===== src/rtl/cpu_control_unit.sv =====
// ---------------------------------------------------------------------------
// cpu_control_unit
//
// Hardwired sequencer for the 8-bit datapath (RF R1-R4, ARF PC/AR/SP,
// 16-bit IR, ALU, byte memory). Each 16-bit instruction is fetched as two
// byte reads (T0 high byte, T1 low byte), decoded in DEC and executed in one
// or two cycles (EX1/EX2). All datapath controls are Moore decodes of the
// registered state plus the IR contents and the latched Z flag.
//
// Ports:
//   clk, rst          rising-edge clock, synchronous active-high reset
//   ir[15:0]          IR contents (opcode, DST, S1, S2, IMM fields)
//   alu_flags[3:0]    {O,N,C,Z}; only Z is used (latched by ALU ops)
//   rf_*              register file selects, function, active-low enables
//   arf_*             address register file selects, function, enables
//   ir_en/ir_lh/ir_funsel  IR load enable, half select, function
//   alu_funsel        ALU operation
//   mux_a/b/c_sel     RF input, ARF input and ALU A-input multiplexers
//   mem_cs/mem_wr     memory chip select (active-low) and write strobe
//   halted            high while in HALT
//   state[2:0]        current sequencer state (debug)
//
// Optional build macro: CTRL_SINGLE_STEP_EN
//   Adds step_en/step inputs. With step_en=1 every entry to T0 passes
//   through a WAIT state that holds idle controls until step=1.
// ---------------------------------------------------------------------------
module cpu_control_unit #(
  parameter int OPW = 4
) (
  input  logic        clk,
  input  logic        rst,
  input  logic [15:0] ir,
  input  logic [3:0]  alu_flags,
`ifdef CTRL_SINGLE_STEP_EN
  input  logic        step_en,
  input  logic        step,
`endif
  output logic [1:0]  rf_outa_sel,
  output logic [1:0]  rf_outb_sel,
  output logic [1:0]  rf_funsel,
  output logic [3:0]  rf_regsel,
  output logic [1:0]  arf_outc_sel,
  output logic [1:0]  arf_outd_sel,
  output logic [1:0]  arf_funsel,
  output logic [2:0]  arf_regsel,
  output logic        ir_en,
  output logic        ir_lh,
  output logic [1:0]  ir_funsel,
  output logic [3:0]  alu_funsel,
  output logic [1:0]  mux_a_sel,
  output logic [1:0]  mux_b_sel,
  output logic        mux_c_sel,
  output logic        mem_cs,
  output logic        mem_wr,
  output logic        halted,
  output logic [2:0]  state
);

  typedef enum logic [2:0] {
    S_INIT = 3'd0,
    S_T0   = 3'd1,
    S_T1   = 3'd2,
    S_DEC  = 3'd3,
    S_EX1  = 3'd4,
    S_EX2  = 3'd5,
    S_HALT = 3'd6,
    S_WAIT = 3'd7
  } state_t;

  localparam logic [OPW-1:0] OP_AND = OPW'(4'h0);
  localparam logic [OPW-1:0] OP_OR  = OPW'(4'h1);
  localparam logic [OPW-1:0] OP_NOT = OPW'(4'h2);
  localparam logic [OPW-1:0] OP_ADD = OPW'(4'h3);
  localparam logic [OPW-1:0] OP_SUB = OPW'(4'h4);
  localparam logic [OPW-1:0] OP_LSL = OPW'(4'h5);
  localparam logic [OPW-1:0] OP_LSR = OPW'(4'h6);
  localparam logic [OPW-1:0] OP_INC = OPW'(4'h7);
  localparam logic [OPW-1:0] OP_DEC = OPW'(4'h8);
  localparam logic [OPW-1:0] OP_LDI = OPW'(4'h9);
  localparam logic [OPW-1:0] OP_LD  = OPW'(4'hA);
  localparam logic [OPW-1:0] OP_ST  = OPW'(4'hB);
  localparam logic [OPW-1:0] OP_BRA = OPW'(4'hC);
  localparam logic [OPW-1:0] OP_BNE = OPW'(4'hD);
  localparam logic [OPW-1:0] OP_NOP = OPW'(4'hE);
  localparam logic [OPW-1:0] OP_HLT = OPW'(4'hF);

  state_t         r_state;
  state_t         w_nextState;
  state_t         w_afterInstr;
  logic           r_zFlag;

  logic [OPW-1:0] w_opcode;
  logic [1:0]     w_dst;
  logic [1:0]     w_s1;
  logic [1:0]     w_s2;
  logic [3:0]     w_dstEnN;
  logic           w_isAluOp;
  logic           w_isTwoCycle;
  logic [3:0]     w_aluOp;
  logic           w_unused;

  assign w_opcode = ir[15 -: OPW];
  assign w_dst    = ir[11:10];
  assign w_s1     = ir[9:8];
  assign w_s2     = ir[7:6];

  // Active-low one-hot enable for the destination register (bit0 = R1).
  assign w_dstEnN = ~(4'b0001 << w_dst);

  assign w_isAluOp    = (w_opcode <= OP_LSR);
  assign w_isTwoCycle = (w_opcode == OP_INC) || (w_opcode == OP_DEC) ||
                        (w_opcode == OP_LD)  || (w_opcode == OP_ST);

  // The immediate byte reaches the datapath through the IR mux, and only
  // the Z flag is consumed here.
  assign w_unused = ^{alu_flags[3:1], ir[5:0]};

  // Where the sequencer goes once an instruction is finished.
`ifdef CTRL_SINGLE_STEP_EN
  assign w_afterInstr = step_en ? S_WAIT : S_T0;
`else
  assign w_afterInstr = S_T0;
`endif

  // Opcode to ALU function code for the two-operand/one-operand ALU group.
  always_comb begin
    w_aluOp = 4'h0;
    case (w_opcode)
      OP_AND:  w_aluOp = 4'h7;
      OP_OR:   w_aluOp = 4'h8;
      OP_NOT:  w_aluOp = 4'h2;
      OP_ADD:  w_aluOp = 4'h4;
      OP_SUB:  w_aluOp = 4'h6;
      OP_LSL:  w_aluOp = 4'hA;
      OP_LSR:  w_aluOp = 4'hB;
      default: w_aluOp = 4'h0;
    endcase
  end

  // State register.
  always_ff @(posedge clk) begin
    if (rst) begin
      r_state <= S_INIT;
    end else begin
      r_state <= w_nextState;
    end
  end

  // Z latch: cleared with the registers, refreshed only by ALU-group ops so
  // INC/DEC and the memory ops leave the branch condition untouched.
  always_ff @(posedge clk) begin
    if (rst || (r_state == S_INIT)) begin
      r_zFlag <= 1'b0;
    end else if ((r_state == S_EX1) && w_isAluOp) begin
      r_zFlag <= alu_flags[0];
    end
  end

  // Next-state logic.
  always_comb begin
    w_nextState = r_state;
    case (r_state)
      S_INIT: w_nextState = w_afterInstr;
      S_T0:   w_nextState = S_T1;
      S_T1:   w_nextState = S_DEC;
      S_DEC: begin
        if (w_opcode == OP_HLT) begin
          w_nextState = S_HALT;
        end else if (w_opcode == OP_NOP) begin
          w_nextState = w_afterInstr;
        end else begin
          w_nextState = S_EX1;
        end
      end
      S_EX1:  w_nextState = w_isTwoCycle ? S_EX2 : w_afterInstr;
      S_EX2:  w_nextState = w_afterInstr;
      S_HALT: w_nextState = S_HALT;
`ifdef CTRL_SINGLE_STEP_EN
      S_WAIT: w_nextState = step ? S_T0 : S_WAIT;
`endif
      default: w_nextState = S_INIT;
    endcase
  end

  // Output decode. While rst is high every enable is held idle so that the
  // write strobe of an interrupted instruction (e.g. ST in EX2) never lands
  // on the reset edge.
  always_comb begin
    rf_outa_sel  = 2'd0;
    rf_outb_sel  = 2'd0;
    rf_funsel    = 2'd0;
    rf_regsel    = 4'b1111;
    arf_outc_sel = 2'd0;
    arf_outd_sel = 2'd0;
    arf_funsel   = 2'd0;
    arf_regsel   = 3'b111;
    ir_en        = 1'b0;
    ir_lh        = 1'b0;
    ir_funsel    = 2'd0;
    alu_funsel   = 4'h0;
    mux_a_sel    = 2'd0;
    mux_b_sel    = 2'd0;
    mux_c_sel    = 1'b0;
    mem_cs       = 1'b1;
    mem_wr       = 1'b0;
    halted       = 1'b0;
    if (!rst) begin
      case (r_state)
        S_INIT: begin
          rf_funsel  = 2'd3;
          rf_regsel  = 4'b0000;
          arf_funsel = 2'd3;
          arf_regsel = 3'b000;
        end
        S_T0, S_T1: begin
          arf_outd_sel = 2'd0;
          mem_cs       = 1'b0;
          ir_en        = 1'b1;
          ir_lh        = (r_state == S_T1);
          ir_funsel    = 2'd2;
          arf_funsel   = 2'd1;
          arf_regsel   = 3'b110;
        end
        S_EX1: begin
          case (w_opcode)
            OP_AND, OP_OR, OP_NOT, OP_ADD, OP_SUB, OP_LSL, OP_LSR: begin
              rf_outa_sel = w_s1;
              rf_outb_sel = w_s2;
              alu_funsel  = w_aluOp;
              mux_c_sel   = 1'b0;
              mux_a_sel   = 2'd0;
              rf_funsel   = 2'd2;
              rf_regsel   = w_dstEnN;
            end
            OP_INC, OP_DEC: begin
              rf_outa_sel = w_s1;
              alu_funsel  = 4'h0;
              mux_a_sel   = 2'd0;
              rf_funsel   = 2'd2;
              rf_regsel   = w_dstEnN;
            end
            OP_LDI: begin
              mux_a_sel = 2'd2;
              rf_funsel = 2'd2;
              rf_regsel = w_dstEnN;
            end
            OP_LD, OP_ST: begin
              mux_b_sel  = 2'd2;
              arf_funsel = 2'd2;
              arf_regsel = 3'b101;
            end
            OP_BRA: begin
              mux_b_sel  = 2'd2;
              arf_funsel = 2'd2;
              arf_regsel = 3'b110;
            end
            OP_BNE: begin
              if (!r_zFlag) begin
                mux_b_sel  = 2'd2;
                arf_funsel = 2'd2;
                arf_regsel = 3'b110;
              end
            end
            default: ;
          endcase
        end
        S_EX2: begin
          case (w_opcode)
            OP_INC: begin
              rf_funsel = 2'd1;
              rf_regsel = w_dstEnN;
            end
            OP_DEC: begin
              rf_funsel = 2'd0;
              rf_regsel = w_dstEnN;
            end
            OP_LD: begin
              arf_outd_sel = 2'd2;
              mem_cs       = 1'b0;
              mux_a_sel    = 2'd1;
              rf_funsel    = 2'd2;
              rf_regsel    = w_dstEnN;
            end
            OP_ST: begin
              arf_outd_sel = 2'd2;
              rf_outa_sel  = w_dst;
              alu_funsel   = 4'h0;
              mem_cs       = 1'b0;
              mem_wr       = 1'b1;
            end
            default: ;
          endcase
        end
        S_HALT: halted = 1'b1;
        default: ;
      endcase
    end
  end

  assign state = r_state;

endmodule


===== config.mk =====
export PLATFORM = asap7
export DESIGN_NAME = cpu_control_unit
export DESIGN_NICKNAME = d
export VERILOG_FILES = /design/src/rtl/cpu_control_unit.sv
export SDC_FILE = /design/constraint.sdc
export NUM_CORES = 1
export LEC_CHECK = 0
export BUFFER_PORTS_ARGS = -buffer_cell BUFx4_ASAP7_75t_R
export CELL_PAD_IN_SITES_DETAIL_PLACEMENT = 0
export CELL_PAD_IN_SITES_GLOBAL_PLACEMENT = 1
export CORE_UTILIZATION = 28
export CORNER = BC
export DETAILED_ROUTE_END_ITERATION = 10
export PLACE_DENSITY_LB_ADDON = 0.05
export SYNTH_ARGS = -nofsm -noshare
export SYNTH_HDL_FRONTEND = slang
export SYNTH_SLANG_ARGS = --single-unit

===== constraint.sdc =====
# times in ps, capacitances in fF
create_clock -name clk -period 210 [get_ports clk]
set_input_delay 63 -clock clk [delete_from_list [all_inputs] [get_ports clk]]
set_output_delay 63 -clock clk [all_outputs]
set_load 5 [all_outputs]

# [After elaboration in Yosys (flattened, before gate mapping)]
# Cells that the tools add are included.
[totals] register_bits=4 in_bits=22 out_inout_bits=38 wordCells=95
[classes] n_lt_le_gt_ge=1 n_eq_ne=21 shift=1 mux=54 bitwise_logic=1 reduce_logical=15
[ops] operator="$mux W2" count=19
[ops] operator="$eq A4 B4 Y1 const B" count=8
[ops] operator="$pmux W4 S7" count=1
[ops] operator="$mux W4" count=6
[ops] operator="$pmux W2 S3" count=3
[ops] operator="$pmux W3 S6" count=1
[ops] operator="$eq A4 B3 Y1 const B" count=4
[ops] operator="$pmux W2 S2" count=4
[ops] operator="$mux W1" count=13
[ops] operator="$mux W3" count=4
[ops] operator="$pmux W4 S3" count=1
[ops] operator="$reduce_or A10 Y1" count=1
[ops] operator="$eq A3 B3 Y1 const B" count=3
[ops] operator="$pmux W3 S3" count=1
[ops] operator="$reduce_or A9 Y1" count=1
[ops] operator="$eq A4 B2 Y1 const B" count=2
[ops] operator="$reduce_or A7 Y1" count=1
[ops] operator="$eq A3 B2 Y1 const B" count=2
[ops] operator="$reduce_or A2 Y1" count=3
[ops] operator="$reduce_or A3 Y1" count=2
[ops] operator="$eq A4 B1 Y1 const B" count=1
[ops] operator="$le A4 B3 Y1 const B" count=1
[ops] operator="$logic_not A4 Y1" count=1
[ops] operator="$logic_or A1 B1 Y1" count=4
[ops] operator="other kinds (6)" count=6

# [Longest topological paths before layout]
# Gate-level depths: netlist of run 1.
[depth] ltp_word=6 ltp_mapped=6

# [Worst setup path after synthesis of run 1]
# OpenSTA, ideal clock, no wires.
[synth_timing] path_type="input port to output port" from="in ir[14]" to="out rf_outa_sel[0]" arrival_time_ps=175.9 slack_ps=-28.9 cell_stages=5 n_path_buf=1 path_cell_list="BUFx3 -> INVx2 -> AND2x2 -> AND4x2 -> AO32x1"
[synth_via] elab_chain_cells=5 elab_cells_between_ends=15
[synth_lines] item="from (decl)" line_no="32" source="input logic [15:0] ir,"
[synth_lines] item="$eq A4 B3 Y1, or another cell as far along" line_no="225" source="case (w_opcode)"
[synth_lines] item="$reduce_or A9 Y1 (no source line)"
[synth_lines] item="$mux W2" line_no="225"
[synth_lines] item="$pmux W2 S2 *" line_no="208" source="case (r_state)"
[synth_lines] item="$mux W2 *" line_no="207" source="if (!rst) begin"
[synth_lines] item="to (decl)" line_no="38" source="output logic [1:0] rf_outa_sel,"
# Every way passes the cells marked *; elsewhere a longest branch is shown, timed or not.

# [Worst setup path after layout of run 1]
[layout_timing] from="reg r_state[0] (netlist: state[0])" to="out arf_funsel[1]"
[layout_via] elab_chain_cells=4 elab_cells_between_ends=7
[layout_lines] item="from (decl)" line_no="87" source="state_t r_state;"
[layout_lines] item="from (signal assigned)" line_no="145" source="r_state <= w_nextState;"
[layout_lines] item="$eq A3 B2 Y1 / $eq A3 B1 Y1 (equally long branches)" line_no="208"
[layout_lines] item="$reduce_or A2 Y1" line_no="208"
[layout_lines] item="$pmux W2 S3 *" line_no="208"
[layout_lines] item="$mux W2 *" line_no="207"
[layout_lines] item="to (decl)" line_no="44" source="output logic [1:0] arf_funsel,"
# Marks and branches as above.

==> results.yml, run 1 <==
floorplanning:
  rows: 24
  initial_core_util_pct: 28.9
  core_area_sq_um: 42.7
  dieArea_sq_um: 74.6
  dieWidth_um: 8.64
  ioPinCount: 60
  die_h_um: 8.64
placed_design:
  gp_congestion: 0.493
  place_inst: 238
  postPlaceCellArea_sq_um: 20.7
  hpwlAfterDp_um: 323
  portBuffers: 44
  post-place-ws_ps: -43.0
setup_path:
  setup.worst_path.start_class: "flop"
  cp-startpoint: "state[0]$_SDFF_PP0_"
  cp_top_family: "compound AO/OA/AOI/OAI gates"
  r2r_end: "state[2]$_SDFF_PP0_"
  path_max_fanout: 6
  r2r_slack_ps: 57
  cp-endpoint: "arf_funsel[1]"
  worstPathArrival_ps: 175
  r2r_cells: 7
  cp_slowest_cell: "DFFHQNx1"
  crit_chain: "BUFx6f, AND2x4, AND2x4, OA211x2, AO21x2, BUFx6f"
  crit_required_ps: 147
  reg2reg_from: "state[2]$_SDFF_PP0_"
  path_buf_inv: 2
  slowest_delay_ps: 36
  crit_cells: 6
  critical_path_class: "flop to primary output"
  cp-end-kind: "primary output"
status:
  violations: "setup timing"
  status: "complete, but fails checks"
final_layout:
  area_growth_pct: 108
  fin_nets: 231
  seqCellArea_sq_um: 1.17
  stdcell_count: 255
  drive_gt1_share_pct: 71.5
  fillers: 252
  post-route-util_pct: 60.2
  multiInputGateArea_sq_um: 10.7
  n_antenna_cell: 0
  fin_area_sq_um: 25.7
logic_synthesis:
  synth_cell_types: 31
  yosysWarningCount: 1
  yosysSeqAreaShare_pct: 9.46
  avgSynthCellArea_sq_um: 0.0995
  ys_ff_latch: 4
  synth_top_area_cell: "DFFHQNx1"
  yosys-top-cells-area: "DFFHQNx1, NAND2x1, AND2x2"
  syn_area_sq_um: 12.3
  synth_cells: 124
  synth_top_area_share_pct: 9.46
drt:
  drt_iter0_drc: 34
  num_vias: 1425
  drt-vias-per-instance: 5.59
  wl_um: 401
  drc: 0
  ant_nets: 0
  routedWlPerCell_um: 1.57
  dr.pass1.iters: 2
sta:
  fin_skew_ps: 0.702
  tightest_slew_ps: 28.5
  slew_violations: 0
  max_freq_ghz: 4.19
  finalWorstSetupSlack_ps: -28.4
  final_hold_viol_count: 0
  fin_crit_sh_pct: 114
  layout_min_cycle_time_ps: 238
  hold-worst-slack_ps: 59.3
  rsz0062_at_grt: "true"
  setup_tns_ps: -459
  relSlewSlack_pct: 91.1
  finalSetupViolCount: 28
global_route:
  grt.m2_usage_pct: 13.8
  grt_use_total_pct: 6.71
  grt_pass1_vias: 1487
  overflow: 0
  grt_max_degree: 9
  gr-max-usage-layer: "M3"
  m3_usage_pct: 13.8
  grt_pass1_wl_um: 660
  use_m4_pct: 3.16
job:
  maxCapViolCount: 0
clock_network:
  cts_tree: "built"
  clockRootBuffer: "BUFx2"
  cts-buffers-inserted: 3
  clock-sinks: 4
  h-tree-depth: 1
  path_clk_slew_ps: 7
  clk_path_buf_depth: 2
  cts_hold_buf: 0
  insertion_delay_ps: 25
hold_path:
  hold_start: "r_zFlag$_SDFFE_PP0P_"
  hold_path_class: "flop to flop"
power_and_ir_drop:
  p_total_uw: 244
  peakVddDrop_mv: 1.87
  p_leak_nw: 21.8
  p_per_area_nw_per_um2: 9510
-- final cells by class --
cell class              count  area share, %
repair buffers             90           43.4
multi-input cells          92           41.7
well taps                  48           5.45
flip-flops and latches      4           4.54
inverters                  12           3.01
tie cells                   6           1.02
clock buffers               3          0.851
-- state kept, by name, summed over array words and instances, names as in the netlist --
signal	flops
state	3
r_zFlag	1
-- where the power goes --
group	total, mW	leakage, nW	internal, mW	switching, mW
logic	0.182	21.0	0.0982	0.0842
registers	0.0322	0.646	0.0313	0.000883
clock network	0.0299	0.130	0.0188	0.0111
total	0.244	21.8	0.148	0.0961
-- worst min-delay path by stage --
stage	end	slack [ps]	cells past startpoint
final	r_zFlag$_SDFFE_PP0P_	59	2
after floorplan	r_zFlag$_SDFFE_PP0P_	55	2
after global placement	r_zFlag$_SDFFE_PP0P_	58	2
after global routing	r_zFlag$_SDFFE_PP0P_	61	2
after CTS	r_zFlag$_SDFFE_PP0P_	59	2
after detailed placement	r_zFlag$_SDFFE_PP0P_	59	2
-- what timing repair did --
| item | CTS | global route |
|---|---|---|
| pin swaps | 32 | 11 |
| setup buffers | 13 | 4 |
| cloned | 0 | 0 |
| endpoints found under the setup margin | 29 | 29 |
| gates resized for setup | 92 | 10 |
-- worst reg2reg max path, stage by stage, from the launching register on --
cell	delay, ps
DFFHQNx1	38
BUFx3	19
INVx3	8
BUFx6f	14
BUFx12f	13
OR3x1	23
OAI21x1	10
AO32x1	19
-- cells in the mapped netlist, drive strengths merged --
cell    instances
BUF            15
AND2           13
INV            12
NAND2          12
AND3           11
AO21           11
OR3             9
OA21            5
AO221           4
DFFHQN          4
OA211           4
AND4            3
AO32            3
NOR2            3
OAI21           3
OR2             3
OR4             3
AND5            1
AOI21           1
NAND3           1
OR5             1
TIELO           1
XOR2            1
-- layer usage --
layer | routed length [um] | up-vias
M6 | 0 | 0
M3 | 189 | 75
M1 | - | 592
M5 | 17 | 0
M7 | 0 | -
M2 | 161 | 738
M4 | 33 | 20
-- cell usage in the layout (no fill, tap or decap), types with 2 or more instances in the layout --
master,n
AND3x4,7
OR2x2,3
BUFx4,12
BUFx3,31
AO32x1,2
AND3x1,4
BUFx6f,40
OR3x1,9
OAI21x1,3
INVx1,5
DFFHQNx1,4
BUFx4f,3
NAND2x1,8
OR4x1,3
AO21x2,2
BUFx2,3
AO221x2,4
AND2x4,5
NAND2x2,4
TIELOx1,6
INVx2,3
OA211x2,4
OA21x2,5
AND2x2,8
AO21x1,9
AND4x1,2
NOR2x2,2
BUFx12f,4
-- kinds of logic after synthesis --
kind of cell    synth area share, %
compound gates                 27.2
simple gates                   45.4
flops                          9.46
other cells                   0.355
buf+inv                        16.3
xor+xnor                       1.30
(Power assumes the default switching activity.)
==> inputs of run 2 (changes only) <==
--- a/config.mk
+++ b/config.mk
@@ -8,8 +8,9 @@
 export BUFFER_PORTS_ARGS = -buffer_cell BUFx4_ASAP7_75t_R
 export CELL_PAD_IN_SITES_DETAIL_PLACEMENT = 0
 export CELL_PAD_IN_SITES_GLOBAL_PLACEMENT = 1
-export CORE_UTILIZATION = 28
+export CORE_UTILIZATION = 31
 export CORNER = BC
+export CTS_CLUSTER_DIAMETER = 8
 export DETAILED_ROUTE_END_ITERATION = 10
 export PLACE_DENSITY_LB_ADDON = 0.05
 export SYNTH_ARGS = -nofsm -noshare
==> constraint.sdc (replaced) <==
# times in ps, capacitances in fF
create_clock -name clk -period 250 [get_ports clk]
set_input_delay 75 -clock clk [delete_from_list [all_inputs] [get_ports clk]]
set_output_delay 75 -clock clk [all_outputs]
set_load 10 [all_outputs]
==> run 2 against run 1 <==
The run still ends with setup timing unresolved; die area shrank 7.5%; sequential share of layout area grew 0.33 points; hold slack lost 0.21 ps; critical path depth is the same; global-route usage grew 0.29 points; utilization grew 2.2 points; non-clock buffer count shrank 9; via count shrank 2.2%; final cell count shrank 4.3%; critical path type is now primary input to primary output; largest cell class is now multi-input gates; largest power group unchanged.
==> results.yml, run 2 (synthesis gave the netlist of run 1 again) <==
setup_path:
  r2r_cells: 6
  critical_path_class: "primary input to primary output"
  cp-end-kind: "primary output"
  crit_required_ps: 175
  crit_chain: "BUFx12f, NOR2x2, AND3x4, AND4x2, AO32x2, BUFx6f"
  reg2reg_from: "state[0]$_SDFF_PP0_"
  worstPathArrival_ps: 181
  r2r_slack_ps: 100
  slowest_delay_ps: 24
  r2r_end: "r_zFlag$_SDFFE_PP0P_"
  setup.worst_path.start_class: "primary input"
  cp_slowest_cell: "AND4x2"
  path_max_fanout: 4
hold_path:
  hold-path-cell-count: 2
  hold_start: "r_zFlag$_SDFFE_PP0P_"
  hold_path_class: "flop to flop"
  min_to: "r_zFlag$_SDFFE_PP0P_"
sta:
  fin_crit_sh_pct: 102
  fin_skew_ps: 0.989
  slew_violations: 0
  finalSetupViolCount: 9
  layout_min_cycle_time_ps: 256
  rsz0062_at_grt: "true"
  final_hold_viol_count: 0
  setup_tns_ps: -40.0
  tightest_slew_ps: 32.4
  finalWorstSetupSlack_ps: -5.70
  max_freq_ghz: 3.91
  relSlewSlack_pct: 89.9
final_layout:
  layout_common_cells: "BUFx3, BUFx6f, BUFx4"
  n_antenna_cell: 0
  drive_gt1_share_pct: 71.2
  area_growth_pct: 96.8
  fin_area_sq_um: 24.3
  fin_nets: 222
  largest_reg_flops: 3
  fillers: 231
  final_common_cell: "BUFx3"
status:
  violations: "setup timing"
  status: "complete, but fails checks"
clock_network:
  insertion_delay_ps: 26
  h-tree-depth: 1
  cts_tree: "built"
  cts_hold_buf: 0
  clockRootBuffer: "BUFx2"
  path_clk_slew_ps: 7
  cts-buffers-inserted: 3
  clock-sinks: 4
  clk_path_buf_depth: 2
floorplanning:
  die_h_um: 8.31
  ioPinCount: 60
  initial_core_util_pct: 31.7
  core_area_sq_um: 38.9
  rows: 23
  dieArea_sq_um: 69.0
  dieWidth_um: 8.31
power_and_ir_drop:
  power_switching_uw: 102
  internal-power_uw: 117
  switching_share_pct: 46.6
  peakVddDrop_mv: 2.16
  p_per_area_nw_per_um2: 9020
  combPwrFrac_pct: 75.6
  clkPwrFrac_pct: 11.8
  p_leak_nw: 19.9
  seqPwrFrac_pct: 12.6
global_route:
  grt_max_degree: 9
  overflow: 0
  grt_pass1_vias: 1414
  grt_use_total_pct: 7.00
  grt_pass1_wl_um: 621
placed_design:
  portBuffers: 44
  postPlaceCellArea_sq_um: 20.2
  gp_congestion: 0.514
  hpwlAfterDp_um: 315
job:
  maxCapViolCount: 0
drt:
  wl_um: 379
  dr.pass1.iters: 2
  num_vias: 1393
  routedWlPerCell_um: 1.55
  drc: 0
  ant_nets: 0
  drt-vias-per-instance: 5.71
  drt_iter0_drc: 49
-- run 2: cell count changes in the layout (fill, tap and decap cells not counted), moves of 2 or more --
cell     delta
INVx2       +3
INVx1       -2
BUFx4       +8
AND2x4      +2
NAND2x2     -2
NAND2x1     +2
BUFx12f     +2
AND2x2      -2
BUFx6f     -17
-- run 2: power groups by stage --
stage / combinational [mW] / sequential [mW] / clock, mW
floorplan: 0.104 / 0.0285 / 0
global placement: 0.142 / 0.0279 / 0
detailed placement: 0.142 / 0.0279 / 0
CTS: 0.162 / 0.0275 / 0.0260
global route: 0.170 / 0.0275 / 0.0273
finish: 0.166 / 0.0275 / 0.0258
-- run 2: worst max path at each step --
stage                     slack (ps)  cells past startpoint              to           startpoint
final                             -6                      6  rf_outa_sel[0]                  rst
after global routing             -10                      6   alu_funsel[0]  state[0]$_SDFF_PP0_
after CTS                         -8                      6   alu_funsel[0]  state[0]$_SDFF_PP0_
after detailed placement         -25                      6  rf_outa_sel[0]                  rst
after global placement           -25                      6  rf_outa_sel[0]                  rst
after floorplan                  -13                      5  rf_outa_sel[0]               ir[14]
-- run 2: final cells by class --
cell class	count	area (sq um)	area share, %
Tie cell	6	0.262	1.08
Timing Repair Buffer	81	9.83	40.5
Tap cell	46	1.34	5.53
Clock buffer	3	0.219	0.901
Inverter	12	0.773	3.18
Multi-Input combinational cell	92	10.7	44.0
Sequential cell	4	1.18	4.86
-- run 2: layer usage --
metal	share of wire (%)	vias to the layer above	wire length, um	track usage, %
M3	46	89	175	13.6
M6	0	0	0	0
M7	0	-	0	0
M2	36	707	137	14.6
M4	12	23	45	3.35
M1	-	574	-	-
M5	5.5	0	21	2.75
-- run 2: worst max-delay path, delay by kind of cell --
kind	cells	cell delay [ps]
AND/OR/NAND/NOR	3	55
buffers and inverters	2	27
AO/OA/AOI/OAI	1	22
-- run 2: metrics by stage --
step	power, mW	setup slack (ps)	std cells	hold slack, ps	utilization (%)
floorplan	0.132	-12.8	129	54.6	-
global placement	0.170	-25.2	232	57.5	51.9
detailed placement	0.170	-25.3	232	58.1	51.9
CTS	0.216	-7.79	243	58.7	59.8
global route	0.225	-9.81	244	60.4	62.4
finish	0.219	-5.70	244	59.1	62.4
-- run 2: what timing repair did --
item                       in CTS  in global routing
gates resized for setup        66                 13
pin swaps                      19                  9
setup buffers                   8                  1
setup endpoints to repair      23                 21
